$ cat config.mk
export PLATFORM = asap7
export DESIGN_NAME = hit_reaction_ctrl
export DESIGN_NICKNAME = d
export VERILOG_FILES = /design/src/rtl/fight_pkg.sv /design/src/rtl/frame_edge_detect.sv /design/src/rtl/hit_reaction_ctrl.sv
export SDC_FILE = /design/constraint.sdc
export NUM_CORES = 1
export LEC_CHECK = 0
export ABC_AREA = 1
export BUFFER_PORTS_ARGS = -buffer_cell BUFx2_ASAP7_75t_R
export CAP_MARGIN = 10
export CORE_AREA = 1 1 9.2 9.4
export CORNER = WC
export CTS_BUF_LIST = BUFx16f_ASAP7_75t_R
export DETAILED_ROUTE_END_ITERATION = 8
export DIE_AREA = 0 0 10.2 10.4
export HOLD_SLACK_MARGIN = 2.0
export SLEW_MARGIN = 20
export SYNTH_ARGS = -nofsm -noshare
export SYNTH_HDL_FRONTEND = slang
export SYNTH_SLANG_ARGS = --single-unit
$ cat constraint.sdc
# times in ps, capacitances in fF
create_clock -name clk -period 887 [get_ports clk]
set_clock_uncertainty 5 [all_clocks]
set_input_delay 44.35 -clock clk [delete_from_list [all_inputs] [get_ports clk]]
set_output_delay 44.35 -clock clk [all_outputs]
set_load 1 [all_outputs]
$ cat src/rtl/fight_pkg.sv
// Shared fighting-game definitions: reaction state encoding, default stun and
// knockback constants, and the screen coordinate width used by the collision stage.
package fight_pkg;

   localparam int COORD_W = 10;
   localparam int STUN_W  = 6;

   localparam logic [1:0] ST_IDLE      = 2'd0;
   localparam logic [1:0] ST_HITSTUN   = 2'd1;
   localparam logic [1:0] ST_BLOCKSTUN = 2'd2;
   localparam logic [1:0] ST_KO        = 2'd3;

   typedef enum logic [1:0] {
      S_IDLE      = ST_IDLE,
      S_HITSTUN   = ST_HITSTUN,
      S_BLOCKSTUN = ST_BLOCKSTUN,
      S_KO        = ST_KO
   } hr_state_e;

   localparam int DEF_HITSTUN_FRAMES   = 20;
   localparam int DEF_BLOCKSTUN_FRAMES = 10;
   localparam int DEF_KB_HIT_PX        = 8;
   localparam int DEF_KB_BLOCK_PX      = 3;

   // Knockback pushes the player away from the side it faces.
   function automatic logic signed [COORD_W-1:0] kb_signed(input int px,
                                                           input logic facing_right);
      logic signed [COORD_W-1:0] mag;
      mag = COORD_W'(px);
      return facing_right ? -mag : mag;
   endfunction

endpackage

$ cat src/rtl/frame_edge_detect.sv
// Frame-tick-qualified rising-edge detector on the hit/block contact lines.
// A hit outranks a simultaneous block; a held overlap yields one edge only.
module frame_edge_detect (
   input  logic clk,
   input  logic rst_n,
   input  logic frame_tick_i,
   input  logic clear_i,
   input  logic hit_i,
   input  logic blocked_i,
   output logic new_hit_o,
   output logic new_block_o
);

   logic prev_q;
   logic prev_d;

   always_comb begin
      // NOTE: default assigned first so every path drives prev_d and no latch is inferred.
      prev_d = prev_q;
      if (clear_i) begin
         prev_d = 1'b0;
      end else if (frame_tick_i) begin
         prev_d = hit_i | blocked_i;
      end
   end

   // NOTE: non-blocking assignments so every flop samples pre-edge values.
   always_ff @(posedge clk or negedge rst_n) begin
      if (!rst_n) begin
         prev_q <= 1'b0;
      end else begin
         prev_q <= prev_d;
      end
   end

   assign new_hit_o   = frame_tick_i & hit_i & ~prev_q;
   assign new_block_o = frame_tick_i & blocked_i & ~hit_i & ~prev_q;

endmodule

$ cat src/rtl/hit_reaction_ctrl.sv
// Per-player hit reaction: stun FSM, health, KO latch and knockback request,
// driven by frame-sampled contact edges from the collision check.
module hit_reaction_ctrl
   import fight_pkg::*;
#(
   parameter int HEALTH_W         = 8,
   parameter int MAX_HEALTH       = 100,
   parameter int HIT_DAMAGE       = 20,
   parameter int HITSTUN_FRAMES   = DEF_HITSTUN_FRAMES,
   parameter int BLOCKSTUN_FRAMES = DEF_BLOCKSTUN_FRAMES,
   parameter int KB_HIT_PX        = DEF_KB_HIT_PX,
   parameter int KB_BLOCK_PX      = DEF_KB_BLOCK_PX
) (
   input  logic                      clk,
   input  logic                      rst_n,
   input  logic                      frame_tick,
   input  logic                      round_reset,
   input  logic                      got_hit,
   input  logic                      got_blocked,
   input  logic                      facing_right,
   output logic                      in_hitstun,
   output logic                      in_blockstun,
   output logic                      ko,
   output logic [HEALTH_W-1:0]       health,
   output logic                      hit_event,
   output logic                      block_event,
   output logic                      kb_valid,
   output logic signed [COORD_W-1:0] kb_dx
);

   localparam logic [HEALTH_W-1:0] HEALTH_FULL = HEALTH_W'(MAX_HEALTH);
   localparam logic [HEALTH_W-1:0] DAMAGE      = HEALTH_W'(HIT_DAMAGE);
   localparam logic [STUN_W-1:0]   HSTUN_LEN   = STUN_W'(HITSTUN_FRAMES);
   localparam logic [STUN_W-1:0]   BSTUN_LEN   = STUN_W'(BLOCKSTUN_FRAMES);

   hr_state_e                 state_q, state_d;
   logic [STUN_W-1:0]         stun_cnt_q, stun_cnt_d;
   logic [HEALTH_W-1:0]       health_q, health_d;
   logic                      hit_ev_q, hit_ev_d;
   logic                      blk_ev_q, blk_ev_d;
   logic                      kb_valid_q, kb_valid_d;
   logic signed [COORD_W-1:0] kb_dx_q, kb_dx_d;

   logic new_hit;
   logic new_block;
   logic accept_hit;
   logic accept_block;
   logic in_stun;

   frame_edge_detect u_edge (
      .clk          (clk),
      .rst_n        (rst_n),
      .frame_tick_i (frame_tick),
      .clear_i      (round_reset),
      .hit_i        (got_hit),
      .blocked_i    (got_blocked),
      .new_hit_o    (new_hit),
      .new_block_o  (new_block)
   );

   // Guard crush: a fresh hit also breaks an ongoing block stun.
   assign accept_hit   = new_hit & ((state_q == S_IDLE) | (state_q == S_BLOCKSTUN));
   assign accept_block = new_block & (state_q == S_IDLE);
   assign in_stun      = (state_q == S_HITSTUN) | (state_q == S_BLOCKSTUN);

   always_comb begin
      state_d    = state_q;
      stun_cnt_d = stun_cnt_q;
      health_d   = health_q;
      hit_ev_d   = 1'b0;
      blk_ev_d   = 1'b0;
      kb_valid_d = 1'b0;
      kb_dx_d    = '0;

      if (round_reset) begin
         state_d    = S_IDLE;
         stun_cnt_d = '0;
         health_d   = HEALTH_FULL;
      end else if (accept_hit) begin
         health_d   = (health_q > DAMAGE) ? health_q - DAMAGE : '0;
         hit_ev_d   = 1'b1;
         kb_valid_d = 1'b1;
         kb_dx_d    = kb_signed(KB_HIT_PX, facing_right);
         if (health_d == '0) begin
            state_d    = S_KO;
            stun_cnt_d = '0;
         end else begin
            state_d    = S_HITSTUN;
            stun_cnt_d = HSTUN_LEN;
         end
      end else if (accept_block) begin
         state_d    = S_BLOCKSTUN;
         stun_cnt_d = BSTUN_LEN;
         blk_ev_d   = 1'b1;
         kb_valid_d = 1'b1;
         kb_dx_d    = kb_signed(KB_BLOCK_PX, facing_right);
      end else if (frame_tick && in_stun) begin
         // The tick that takes the count from 1 to 0 ends the stun.
         if (stun_cnt_q <= STUN_W'(1)) begin
            state_d    = S_IDLE;
            stun_cnt_d = '0;
         end else begin
            stun_cnt_d = stun_cnt_q - STUN_W'(1);
         end
      end
   end

   always_ff @(posedge clk or negedge rst_n) begin
      if (!rst_n) begin
         state_q    <= S_IDLE;
         stun_cnt_q <= '0;
         health_q   <= HEALTH_FULL;
         hit_ev_q   <= 1'b0;
         blk_ev_q   <= 1'b0;
         kb_valid_q <= 1'b0;
         kb_dx_q    <= '0;
      end else begin
         state_q    <= state_d;
         stun_cnt_q <= stun_cnt_d;
         health_q   <= health_d;
         hit_ev_q   <= hit_ev_d;
         blk_ev_q   <= blk_ev_d;
         kb_valid_q <= kb_valid_d;
         kb_dx_q    <= kb_dx_d;
      end
   end

   assign in_hitstun   = (state_q == S_HITSTUN);
   assign in_blockstun = (state_q == S_BLOCKSTUN);
   assign ko           = (state_q == S_KO);
   assign health       = health_q;
   assign hit_event    = hit_ev_q;
   assign block_event  = blk_ev_q;
   assign kb_valid     = kb_valid_q;
   assign kb_dx        = kb_dx_q;

endmodule

Word-level counts from Yosys, hierarchy flattened
Cells that the tools add are included.

Output and inout bits: 24. Word-level logic and storage cells: 64. Bits of input ports: 7. Flip-flop bits (word level): 30.

Eq/ne operators: 3. Reduce and logical (&&, ||, !) cells: 8. Bitwise gates (word level): 12. Add/sub/neg operators: 2. Muxes and demuxes: 29. $lt $le $gt $ge: 2.

Operator list (number): two-way mux 10 bit (5); two-way mux 6 bit (5); two-way mux 8 bit (3); two-way mux 2 bit (6); two-way mux 1 bit (9); greater-than comparator 8 x 5 -> 1 bit (second input constant) (1); zero test 8 bit (1); nonzero test 4 bit (2); subtractor 8 x 5 -> 8 bit (second input constant) (1); AND 1 bit (7); <= comparator 6 x 1 -> 1 bit (second input constant) (1); subtractor 6 x 1 -> 6 bit (second input constant) (1); two-way mux 5 bit (1); == test 2 bit (second input constant) (2); nonzero test 2 bit (2); bitwise OR 1 bit (3); == test 2 x 1 -> 1 bit (second input constant) (1); zero test 2 bit (1); inverter 1 bit (2); AND reduction 2 bit (1); logical AND 1 bit (1).

Longest topological paths before layout
Gate-level depths: netlist (run 1).

Depth in word-level cells: 7. Depth in mapped cells: 8. Mapped depth without buffers: 7.

Modules after synthesis
Synthesis (run 1) repeated with hierarchy kept, for this count alone.

Cells, all modules: 162. Area total of the unflattened synthesis: 22.220 um^2.

By module, submodules not included: hit_reaction_ctrl (area an instance 20.674 um^2, seq. area each 8.719 um^2, cells each 150, instances 1); frame_edge_detect (area an instance 1.545 um^2, seq. area each 0.379 um^2, cells each 12, instances 1).

Worst setup path before layout (run 1)
No wires, ideal clock.

Path kind: reg2reg. Start point: register state_q[0]. End point: register stun_cnt_q[3]. Clock period less this slack: 362.2 ps. Buffers on the path: 1. Cell stages (with the launch flop): 8. Data arrival time: 321.2 ps. Setup slack: 524.8 ps. Library setup time: 36.0 ps. Required time: 846.0 ps. Cells stage by stage: DFFASRHQNx1 -> BUFx6f -> NAND2x2 -> OAI21x1 -> INVx4 -> NAND3x2 -> OR2x2 -> NAND2x2.

Cells in the longest elaborated chain, start to end: 5. Elaborated cells between the ends (all ways): 12. Classes of those cells: 2 x eq/ne; 3 x mux; 4 x bitwise; 3 x reduce/logical.

Ends and longest elaborated chain: start, declared (line hit_reaction_ctrl.sv:36) `hr_state_e state_q, state_d;`; start signal, assigned (line hit_reaction_ctrl.sv:118) `state_q <= state_d;`; == test 2 bit or zero test 2 bit (tied branches) (line hit_reaction_ctrl.sv:62, hit_reaction_ctrl.sv:64, hit_reaction_ctrl.sv:63); bitwise OR 1 bit or AND 1 bit (tied branches) (line hit_reaction_ctrl.sv:62, hit_reaction_ctrl.sv:63); AND 1 bit or two-way mux 6 bit (tied branches) (line hit_reaction_ctrl.sv:62, hit_reaction_ctrl.sv:91); two-way mux 6 bit (line hit_reaction_ctrl.sv:79) `end else if (accept_hit) begin`; two-way mux 6 bit (line hit_reaction_ctrl.sv:75) `if (round_reset) begin`; end signal, assigned (line hit_reaction_ctrl.sv:119) `stun_cnt_q <= stun_cnt_d;`; end, declared (line hit_reaction_ctrl.sv:37) `logic [STUN_W-1:0] stun_cnt_q, stun_cnt_d;`.

Parallel ways exist; a longest one is shown, timed or not. A chain may end at the register's enable or synchronous reset.

Final worst setup path (run 1)
Start point: register state_q[0]. End point: register stun_cnt_q[2].

The elaborated chain is that of the path after synthesis.

==> out/metrics.csv, run 1 <==
stage,metric,value,unit
sta,hold_violations,0,
cells_and_area,final_common_cell,INVx1,
clock_network,htreeDepth,1,
clock_network,clkLatencyLatePin,51,ps
route,drc,0,
synth,ys_seq_elements,24,
route,ant_nets,0,
cells_and_area,num-nets-final,219,
sta,setup_viol,0,
route,drt-total-wl,369,um
sta,setup_tns,0,ps
sta,final.min_clock_period,425.6,ps
synth,synth_area_per_cell,0.1350,um^2
worst_hold_path,holdPathStages,2,
clock_network,cts_buffers,3,
setup_path,ff2ff_path_depth,6,
worst_hold_path,min_from,facing_right,
flow_run,max-cap-violations,0,
sta,rsz0062_at_grt,no,
cells_and_area,drive_gt1_frac,0.2701,
placement,dpl.hpwl,300.9,um
die,initial_utilization,0.3373,
clock_network,cts.clk_slew.worst_paths,16,ps
global_route,overflow,0,
cells_and_area,multi_input_area,10.59,um^2
die,io_pins,31,
die,num_rows,30,
worst_hold_path,hold_end,kb_dx[2]$_DFF_PN0_,
cells_and_area,num_antenna_cells,0,
setup_path,rr_endpoint,stun_cnt_q[2]$_DFFE_PN0P_,
route,first_pass_iters,3,
cells_and_area,syn2layout_area_growth,22.51,%
cells_and_area,mostFrequentLayoutCells,"INVx1 (33), BUFx2 (30), DFFASRHQNx1 (24), TIEHIx1 (24), NAND2x1 (16)",
clock_network,cts_tree,done,
cells_and_area,fillers,343,
cells_and_area,final_cells,271,
run_status,status,completed,
sta,relSlewSlack,0.4668,
die,core,66.05,um^2
sta,slew_viol_final,0,
route,vias,1426,
synth,syn-cell-area,22.28,um^2
global_route,grt_first_pass_wirelength,613,um
clock_network,cts_resized,0,
setup_path,arrival,439,ps
clock_network,clkSinkCount,24,
setup_path,crit_fanout,8,
power_and_ir_drop,max-vdd-ir-drop,1185,uV
setup_path,cp.required,900,ps
synth,yosys_warnings,1,
setup_path,critPathKind,reg2reg,
route,avgViaCountPerCell,5.262,
clock_network,clock_path_buffers,2,
route,drt_iter0_drc,14,
global_route,grt_use_total,0.04444,
sta,post-route-period-util,0.4799,
global_route,grt_max_degree,25,
route,wl_per_cell,1.362,um
die,dieArea,106.1,um^2
power_and_ir_drop,power.total,0.07754,mW
sta,fmaxAchievable,2.349,GHz
synth,ys_types,27,
power_and_ir_drop,power.density,2841,mW/mm^2
placement,io_buffers,30,
die,die_h,10.40,um
power_and_ir_drop,leakagePower,272.6,nW
setup_path,rrSetupSlack,461,ps
cells_and_area,seqCellArea,9.098,um^2
global_route,grt_pass1_vias,1393,
setup_path,worstReg2RegStart,state_q[0]$_DFFE_PN0P_,
worst_hold_path,min_path_type,in2reg,
clock_network,cts_setup_buffers,0,
setup_path,worst_setup_path_start_kind,register,
synth,syn_inst,165,
die,die_width,10.20,um
clock_network,holdBufCountCts,0,
setup_path,end_kind,register,
clock_network,root_buffer,BUFx16f,
sta,whs,19.35,ps
synth,synth-seq-area-share,0.4084,
placement,gp_congestion,0.4932,
placement,placed_cells,267,
sta,tightest_slew,170.6,ps
-- cells by family (layout without fill, tap and decap cells) --
kind of cell,after synthesis,after routing,synth area share
simple gates,52,52,0.2448
xor+xnor,8,8,0.05759
other cells,1,24,0.001963
buf+inv,46,69,0.1145
flops,24,24,0.4084
compound gates,34,34,0.1728
-- layout make-up --
class / instances / share of cell area
Tie cell: 24 / 0.03846
Timing Repair Buffer: 30 / 0.08013
Tap cell: 60 / 0.06410
Multi-Input combinational cell: 94 / 0.3878
Clock inverter: 1 / 0.002671
Sequential cell: 24 / 0.3333
Clock buffer: 3 / 0.03526
Inverter: 35 / 0.05823
-- how the worst max path moves through the flow --
| stage | start | end | slack [ps] | cells past startpoint |
|---|---|---|---|---|
| 3_5_place_dp | state_q[0]$_DFFE_PN0P_ | stun_cnt_q[2]$_DFFE_PN0P_ | 458 | 6 |
| 5_1_grt | state_q[0]$_DFFE_PN0P_ | stun_cnt_q[2]$_DFFE_PN0P_ | 441 | 6 |
| 2_1_floorplan | state_q[0]$_DFFE_PN0P_ | stun_cnt_q[3]$_DFFE_PN0P_ | 525 | 7 |
| 6_report | state_q[0]$_DFFE_PN0P_ | stun_cnt_q[2]$_DFFE_PN0P_ | 461 | 6 |
| 4_1_cts | state_q[0]$_DFFE_PN0P_ | stun_cnt_q[2]$_DFFE_PN0P_ | 458 | 6 |
| 3_3_place_gp | state_q[0]$_DFFE_PN0P_ | state_q[1]$_DFFE_PN0P_ | 461 | 7 |
-- stage by stage --
stage,worst slack [ps],utilization,instance area (um^2)
finish,461.4,0.4132,27.29
global route,441.1,0.4132,27.29
CTS,457.7,0.4132,27.29
detailed placement,458.1,0.3976,26.26
global placement,461.1,0.3976,26.26
floorplan,524.8,-,23.28
-- routing by layer --
layer,track usage,routed length [um]
M3,0.08326,170
M4,0.02005,37
M2,0.1010,148
M5,0.01450,13
M7,0,0
M6,0,0
-- cell usage after synthesis --
| master | number | area (um^2) |
|---|---|---|
| OA21x2 | 3 | 0.3062 |
| NAND3x2 | 1 | 0.2916 |
| BUFx2 | 8 | 0.5832 |
| XNOR2x2 | 2 | 0.3208 |
| OR2x2 | 1 | 0.08748 |
| OAI21x1 | 9 | 1.050 |
| AO21x1 | 5 | 0.4374 |
| AND2x2 | 4 | 0.3499 |
| OA211x2 | 2 | 0.2333 |
| BUFx3 | 1 | 0.08748 |
| NAND3x1 | 5 | 0.8019 |
| BUFx6f | 2 | 0.2916 |
| NAND2x2 | 2 | 0.2916 |
| NOR3x1 | 3 | 0.4811 |
| TIEHIx1 | 1 | 0.04374 |
| OR3x1 | 2 | 0.1750 |
| DFFASRHQNx1 | 24 | 9.098 |
| AND3x1 | 5 | 0.4374 |
| INVx1 | 33 | 1.443 |
| AO22x1 | 1 | 0.1312 |
| NAND2x1 | 16 | 1.400 |
| INVx4 | 1 | 0.08748 |
| OAI22x1 | 2 | 0.2916 |
| NOR2x1 | 13 | 1.137 |
| INVx2 | 1 | 0.05832 |
| XOR2x2 | 6 | 0.9623 |
| AOI21x1 | 12 | 1.400 |
-- sequential cells by signal, summed over array words and instances, names as in the netlist --
name           cells
kb_valid           1
hit_event          1
kb_dx              5
u_edge.prev_q      1
health             8
state_q            2
stun_cnt_q         6
-- power breakdown --
part           total [mW]  internal (mW)  switching [mW]
clock network      0.0279         0.0187         0.00914
registers          0.0235         0.0201         0.00335
logic              0.0262         0.0111          0.0149
total              0.0775         0.0499          0.0274
-- worst max-delay path, stage by stage, from the launching register on --
cell,delay (ps)
DFFASRHQNx1,139
NAND2x2,43
OAI21x1,78
INVx4,33
NAND3x2,43
NOR2x1,29
AOI21x1,22
(Power assumes the default switching activity.)
==> run 2, diff against run 1 <==
Clock period 887 ps to 345 ps, I/O delays scaled along.
==> out/metrics.csv, run 2 (synthesis gave the netlist of run 1 again) <==
stage,metric,value,unit
setup_path,timing.critical_path.mode_cell,OAI21x1,
cells_and_area,mostFrequentLayoutCells,"BUFx2 (60), INVx1 (32), DFFASRHQNx1 (24), TIEHIx1 (24), NAND2x1 (15)",
setup_path,end_kind,register,
sta,rsz0062_at_grt,yes,
power_and_ir_drop,power.density,7005,mW/mm^2
cells_and_area,largest_reg_flops,8,
run_status,violations,negative setup slack,
route,m4WireLength,36,um
die,io_pins,31,
placement,io_buffers,30,
sta,slew_viol_final,0,
clock_network,cts_buffers,3,
clock_network,htreeDepth,1,
route,first_pass_iters,2,
sta,tightest_slew,169.7,ps
die,num_rows,30,
global_route,overflow,0,
setup_path,critPathTopFamily,flip-flops,
clock_network,clkLatencyLatePin,52,ps
setup_path,worstReg2RegStart,state_q[0]$_DFFE_PN0P_,
route,highest_layer,M5,
cells_and_area,final_cells,315,
cells_and_area,utilization,0.4744,
global_route,grt_use_total,0.04953,
sta,setup_viol,15,
placement,placed_area,28.97,um^2
placement,dpl.hpwl,324.2,um
route,wl_per_cell,1.251,um
power_and_ir_drop,max-vdd-ir-drop,2537,uV
power_and_ir_drop,leakagePower,344.7,nW
sta,final.min_clock_period,365.9,ps
route,drt-total-wl,394,um
setup_path,crit_slowest_cell,DFFASRHQNx1,
clock_network,root_buffer,BUFx16f,
route,avgViaCountPerCell,4.987,
setup_path,arrival,381,ps
global_route,grt_first_pass_wirelength,680,um
placement,placed_cells,302,
setup_path,crit_buf_inv,2,
route,ant_nets,0,
clock_network,clkSinkCount,24,
flow_run,max-cap-violations,0,
run_status,status,"finished, violations left",
route,m2_length,153,um
die,initial_utilization,0.3373,
cells_and_area,syn2layout_area_growth,40.64,%
setup_path,cp.required,360,ps
worst_hold_path,min_path_type,in2async,
clock_network,cts_tree,done,
die,die_h,10.40,um
die,die_width,10.20,um
sta,hold_violations,0,
clock_network,cts.clk_slew.worst_paths,17,ps
clock_network,clock_path_buffers,2,
setup_path,worst_setup_path_start_kind,register,
cells_and_area,final_common_cell,BUFx2,
route,route.m3.wl,191,um
sta,fmaxAchievable,2.733,GHz
setup_path,ff2ff_path_depth,6,
cells_and_area,num_antenna_cells,0,
setup_path,rrSetupSlack,-21,ps
route,drc,0,
cells_and_area,fillers,351,
sta,post-route-period-util,1.061,
setup_path,crit_fanout,6,
sta,whs,12.90,ps
setup_path,rr_endpoint,stun_cnt_q[5]$_DFFE_PN0P_,
setup_path,max_stage_delay,115,ps
cells_and_area,drive_gt1_frac,0.4157,
sta,relSlewSlack,0.4696,
die,dieArea,106.1,um^2
setup_path,crit_chain,NAND2x2 > OAI21x1 > BUFx6f > NOR3x2 > BUFx3 > OAI21x1,
die,core,66.05,um^2
placement,gp_congestion,0.5309,
global_route,grt_max_degree,25,
global_route,grt_pass1_vias,1519,
cells_and_area,multi_input_area,10.96,um^2
cells_and_area,seqCellArea,9.098,um^2
power_and_ir_drop,power.total,0.2195,mW
cells_and_area,num-nets-final,263,
setup_path,critPathKind,reg2reg,
route,vias,1571,
sta,setup_ws,-20.94,ps
cells_and_area,design_area,31.33,um^2
route,drt_iter0_drc,32,
-- run 2: per-stage QoR --
stage / worst slack [ps] / TNS [ps]
6_report: -20.94 / -187.5
5_1_grt: -33.79 / -427.0
4_1_cts: -23.48 / -147.0
3_5_place_dp: -30.17 / -142.5
3_3_place_gp: -26.32 / -130.9
2_1_floorplan: -15.23 / -68.46
-- run 2: cell type report --
cell class,instances,area share
flip-flops and latches,24,0.2904
tie cells,24,0.03350
clock inverters,1,0.002327
inverters,35,0.05119
clock buffers,3,0.03071
well taps,60,0.05584
repair buffers,74,0.1861
multi-input cells,94,0.3499
-- run 2: how the worst max path moves through the flow --
| stage | from | end | cells after the start |
|---|---|---|---|
| after global routing | state_q[1]$_DFFE_PN0P_ | stun_cnt_q[5]$_DFFE_PN0P_ | 6 |
| final | state_q[0]$_DFFE_PN0P_ | stun_cnt_q[5]$_DFFE_PN0P_ | 6 |
| after detailed placement | state_q[0]$_DFFE_PN0P_ | stun_cnt_q[4]$_DFFE_PN0P_ | 6 |
| after CTS | state_q[0]$_DFFE_PN0P_ | stun_cnt_q[2]$_DFFE_PN0P_ | 6 |
| after floorplan | state_q[0]$_DFFE_PN0P_ | state_q[0]$_DFFE_PN0P_ | 6 |
| after global placement | state_q[0]$_DFFE_PN0P_ | stun_cnt_q[4]$_DFFE_PN0P_ | 6 |
-- run 2: what timing repair did --
| item | in CTS | in global routing |
|---|---|---|
| pin swaps | 7 | 10 |
| endpoints found under the setup margin | 12 | 17 |
| gates resized for setup | 8 | 6 |
| setup buffers | 3 | 3 |
| hold buffers | 3 | 0 |
| hold endpoints to repair | 26 | 0 |
-- run 2: routing by layer --
| layer | vias to the layer above | global-route usage |
|---|---|---|
| M1 | 655 | - |
| M2 | 835 | 0.1130 |
| M3 | 67 | 0.09374 |
| M4 | 14 | 0.01887 |
| M5 | 0 | 0.01803 |
| M6 | 0 | 0 |
| M7 | - | 0 |
-- run 2: where the power goes --
group          switching [mW]  internal [mW]
Combinational          0.0464         0.0435
Clock                  0.0241         0.0480
Sequential            0.00546         0.0516
==> run 3, diff against run 2 <==
Settings changed: CTS_BUF_LIST BUFx16f_ASAP7_75t_R to not set.
==> out/metrics.csv, run 3 (synthesis gave the netlist of run 1 again) <==
stage,metric,value,unit
run_status,status,"finished, violations left",
run_status,violations,negative setup slack,
cells_and_area,final_cells,320,
clock_network,cts_buffers,3,
sta,tightest_slew,169.1,ps
setup_path,worst_setup_path_start_kind,register,
setup_path,crit_fanout,5,
placement,dpl.hpwl,324.2,um
flow_run,max-cap-violations,0,
clock_network,cts_tree,done,
cells_and_area,num_antenna_cells,0,
route,vias,1599,
global_route,grt_use_total,0.04987,
setup_path,cp.required,395,ps
cells_and_area,fillers,347,
setup_path,worstReg2RegStart,state_q[0]$_DFFE_PN0P_,
sta,relSlewSlack,0.4714,
power_and_ir_drop,max-vdd-ir-drop,1659,uV
cells_and_area,design_area,31.64,um^2
route,drc,0,
die,initial_utilization,0.3373,
route,drt-total-wl,395,um
clock_network,htreeDepth,1,
setup_path,crit_slowest_cell,DFFASRHQNx1,
clock_network,root_buffer,BUFx2,
route,wl_per_cell,1.234,um
sta,whs,2.872,ps
route,first_pass_iters,2,
global_route,grt_first_pass_wirelength,688,um
route,avgViaCountPerCell,4.997,
setup_path,timing.critical_path.mode_cell,BUFx3,
placement,placed_area,28.97,um^2
die,core,66.05,um^2
route,ant_nets,0,
setup_path,arrival,418,ps
cells_and_area,largest_reg_flops,8,
cells_and_area,syn2layout_area_growth,42.02,%
setup_path,rrSetupSlack,-23,ps
route,drt_iter0_drc,35,
cells_and_area,seqCellArea,9.098,um^2
clock_network,clkSinkCount,24,
die,die_h,10.40,um
global_route,grt_pass1_vias,1560,
die,dieArea,106.1,um^2
worst_hold_path,min_from,round_reset,
setup_path,critPathKind,reg2reg,
setup_path,max_stage_delay,131,ps
clock_network,clock_path_buffers,2,
sta,rsz0062_at_grt,yes,
sta,slew_viol_final,0,
worst_hold_path,hold_end,kb_dx[0]$_DFF_PN0_,
worst_hold_path,min_path_type,in2reg,
die,num_rows,30,
sta,setup_tns,-221.4,ps
placement,gp_congestion,0.5309,
cells_and_area,num-nets-final,268,
clock_network,clkLatencyLatePin,75,ps
cells_and_area,multi_input_area,11.33,um^2
global_route,overflow,0,
sta,setup_viol,19,
setup_path,ff2ff_path_depth,6,
sta,final.min_clock_period,367.6,ps
worst_hold_path,holdPathStages,4,
sta,fmaxAchievable,2.720,GHz
cells_and_area,drive_gt1_frac,0.4500,
power_and_ir_drop,leakagePower,350.0,nW
setup_path,end_kind,register,
clock_network,cts.clk_slew.worst_paths,68,ps
global_route,grt_max_degree,25,
setup_path,rr_endpoint,stun_cnt_q[5]$_DFFE_PN0P_,
cells_and_area,mostFrequentLayoutCells,"BUFx2 (61), INVx1 (31), DFFASRHQNx1 (24), TIEHIx1 (24)",
placement,placed_cells,302,
setup_path,crit_chain,BUFx3 > XNOR2x2 > NOR2x1 > NOR3x2 > BUFx3 > OAI21x1,
setup_path,crit_buf_inv,2,
placement,io_buffers,30,
sta,setup_ws,-22.63,ps
setup_path,critPathTopFamily,flip-flops,
sta,hold_violations,0,
die,io_pins,31,
die,die_width,10.20,um
cells_and_area,final_common_cell,BUFx2,
power_and_ir_drop,power.density,5695,mW/mm^2
placement,dp_slack,-30.17,ps
sta,post-route-period-util,1.066,
## run 3: cell count changes in the layout (fill, tap and decap cells not counted), sizes merged
cell	delta
BUF	+5
## run 3: power breakdown
| part | internal, mW | switching, mW | leakage [nW] |
|---|---|---|---|
| logic | 0.0459 | 0.0489 | 297 |
| clock network | 0.00813 | 0.0205 | 3.89 |
| registers | 0.0509 | 0.00547 | 49.5 |
## run 3: repair_timing
| action | in CTS | in global routing |
|---|---|---|
| setup buffers | 5 | 1 |
| setup endpoints to repair | 18 | 22 |
| gates resized for setup | 19 | 14 |
| pin swaps | 8 | 16 |
| hold endpoints to repair | 36 | 0 |
| hold buffers | 8 | 0 |
## run 3: cell type report
cell class,instances,share of cell area
multi-input combinational,94,0.3581
sequential,24,0.2876
timing repair buffer,79,0.2046
tap,60,0.05530
inverter,35,0.05207
tie,24,0.03318
clock buffer,3,0.006912
clock inverter,1,0.002304
## run 3: worst register-to-register path: cells and delay by family, from the launching register on
family,cells,stage delay [ps]
flip-flops,1,131
XOR/XNOR,1,55
AND/OR/NAND/NOR,2,59
buffers and inverters,2,84
AO/OA/AOI/OAI,1,16
## run 3: worst max-delay path by stage
| stage | endpoint | from | slack [ps] | cells after the start |
|---|---|---|---|---|
| floorplan | state_q[0]$_DFFE_PN0P_ | state_q[0]$_DFFE_PN0P_ | -15 | 6 |
| global placement | stun_cnt_q[4]$_DFFE_PN0P_ | state_q[0]$_DFFE_PN0P_ | -26 | 6 |
| detailed placement | stun_cnt_q[4]$_DFFE_PN0P_ | state_q[0]$_DFFE_PN0P_ | -30 | 6 |
| CTS | stun_cnt_q[2]$_DFFE_PN0P_ | state_q[0]$_DFFE_PN0P_ | -27 | 6 |
| global route | stun_cnt_q[2]$_DFFE_PN0P_ | state_q[0]$_DFFE_PN0P_ | -36 | 6 |
| finish | stun_cnt_q[5]$_DFFE_PN0P_ | state_q[0]$_DFFE_PN0P_ | -23 | 6 |
## run 3: per-stage QoR
stage                       util  power (mW)
after floorplan                -      0.1190
after global placement    0.4386      0.1434
after detailed placement  0.4386      0.1435
after CTS                 0.4702      0.1797
after global routing      0.4790      0.1876
final                     0.4790      0.1802
## run 3: per-layer routing
layer	part of all wire	vias to the layer above	wire length (um)	track usage
M2	0.39	853	155	0.1166
M3	0.48	71	188	0.09549
M5	0.028	0	11	0.01333
M6	0	0	0	0
M4	0.096	11	38	0.01926
M7	0	-	0	0
M1	-	664	-	-
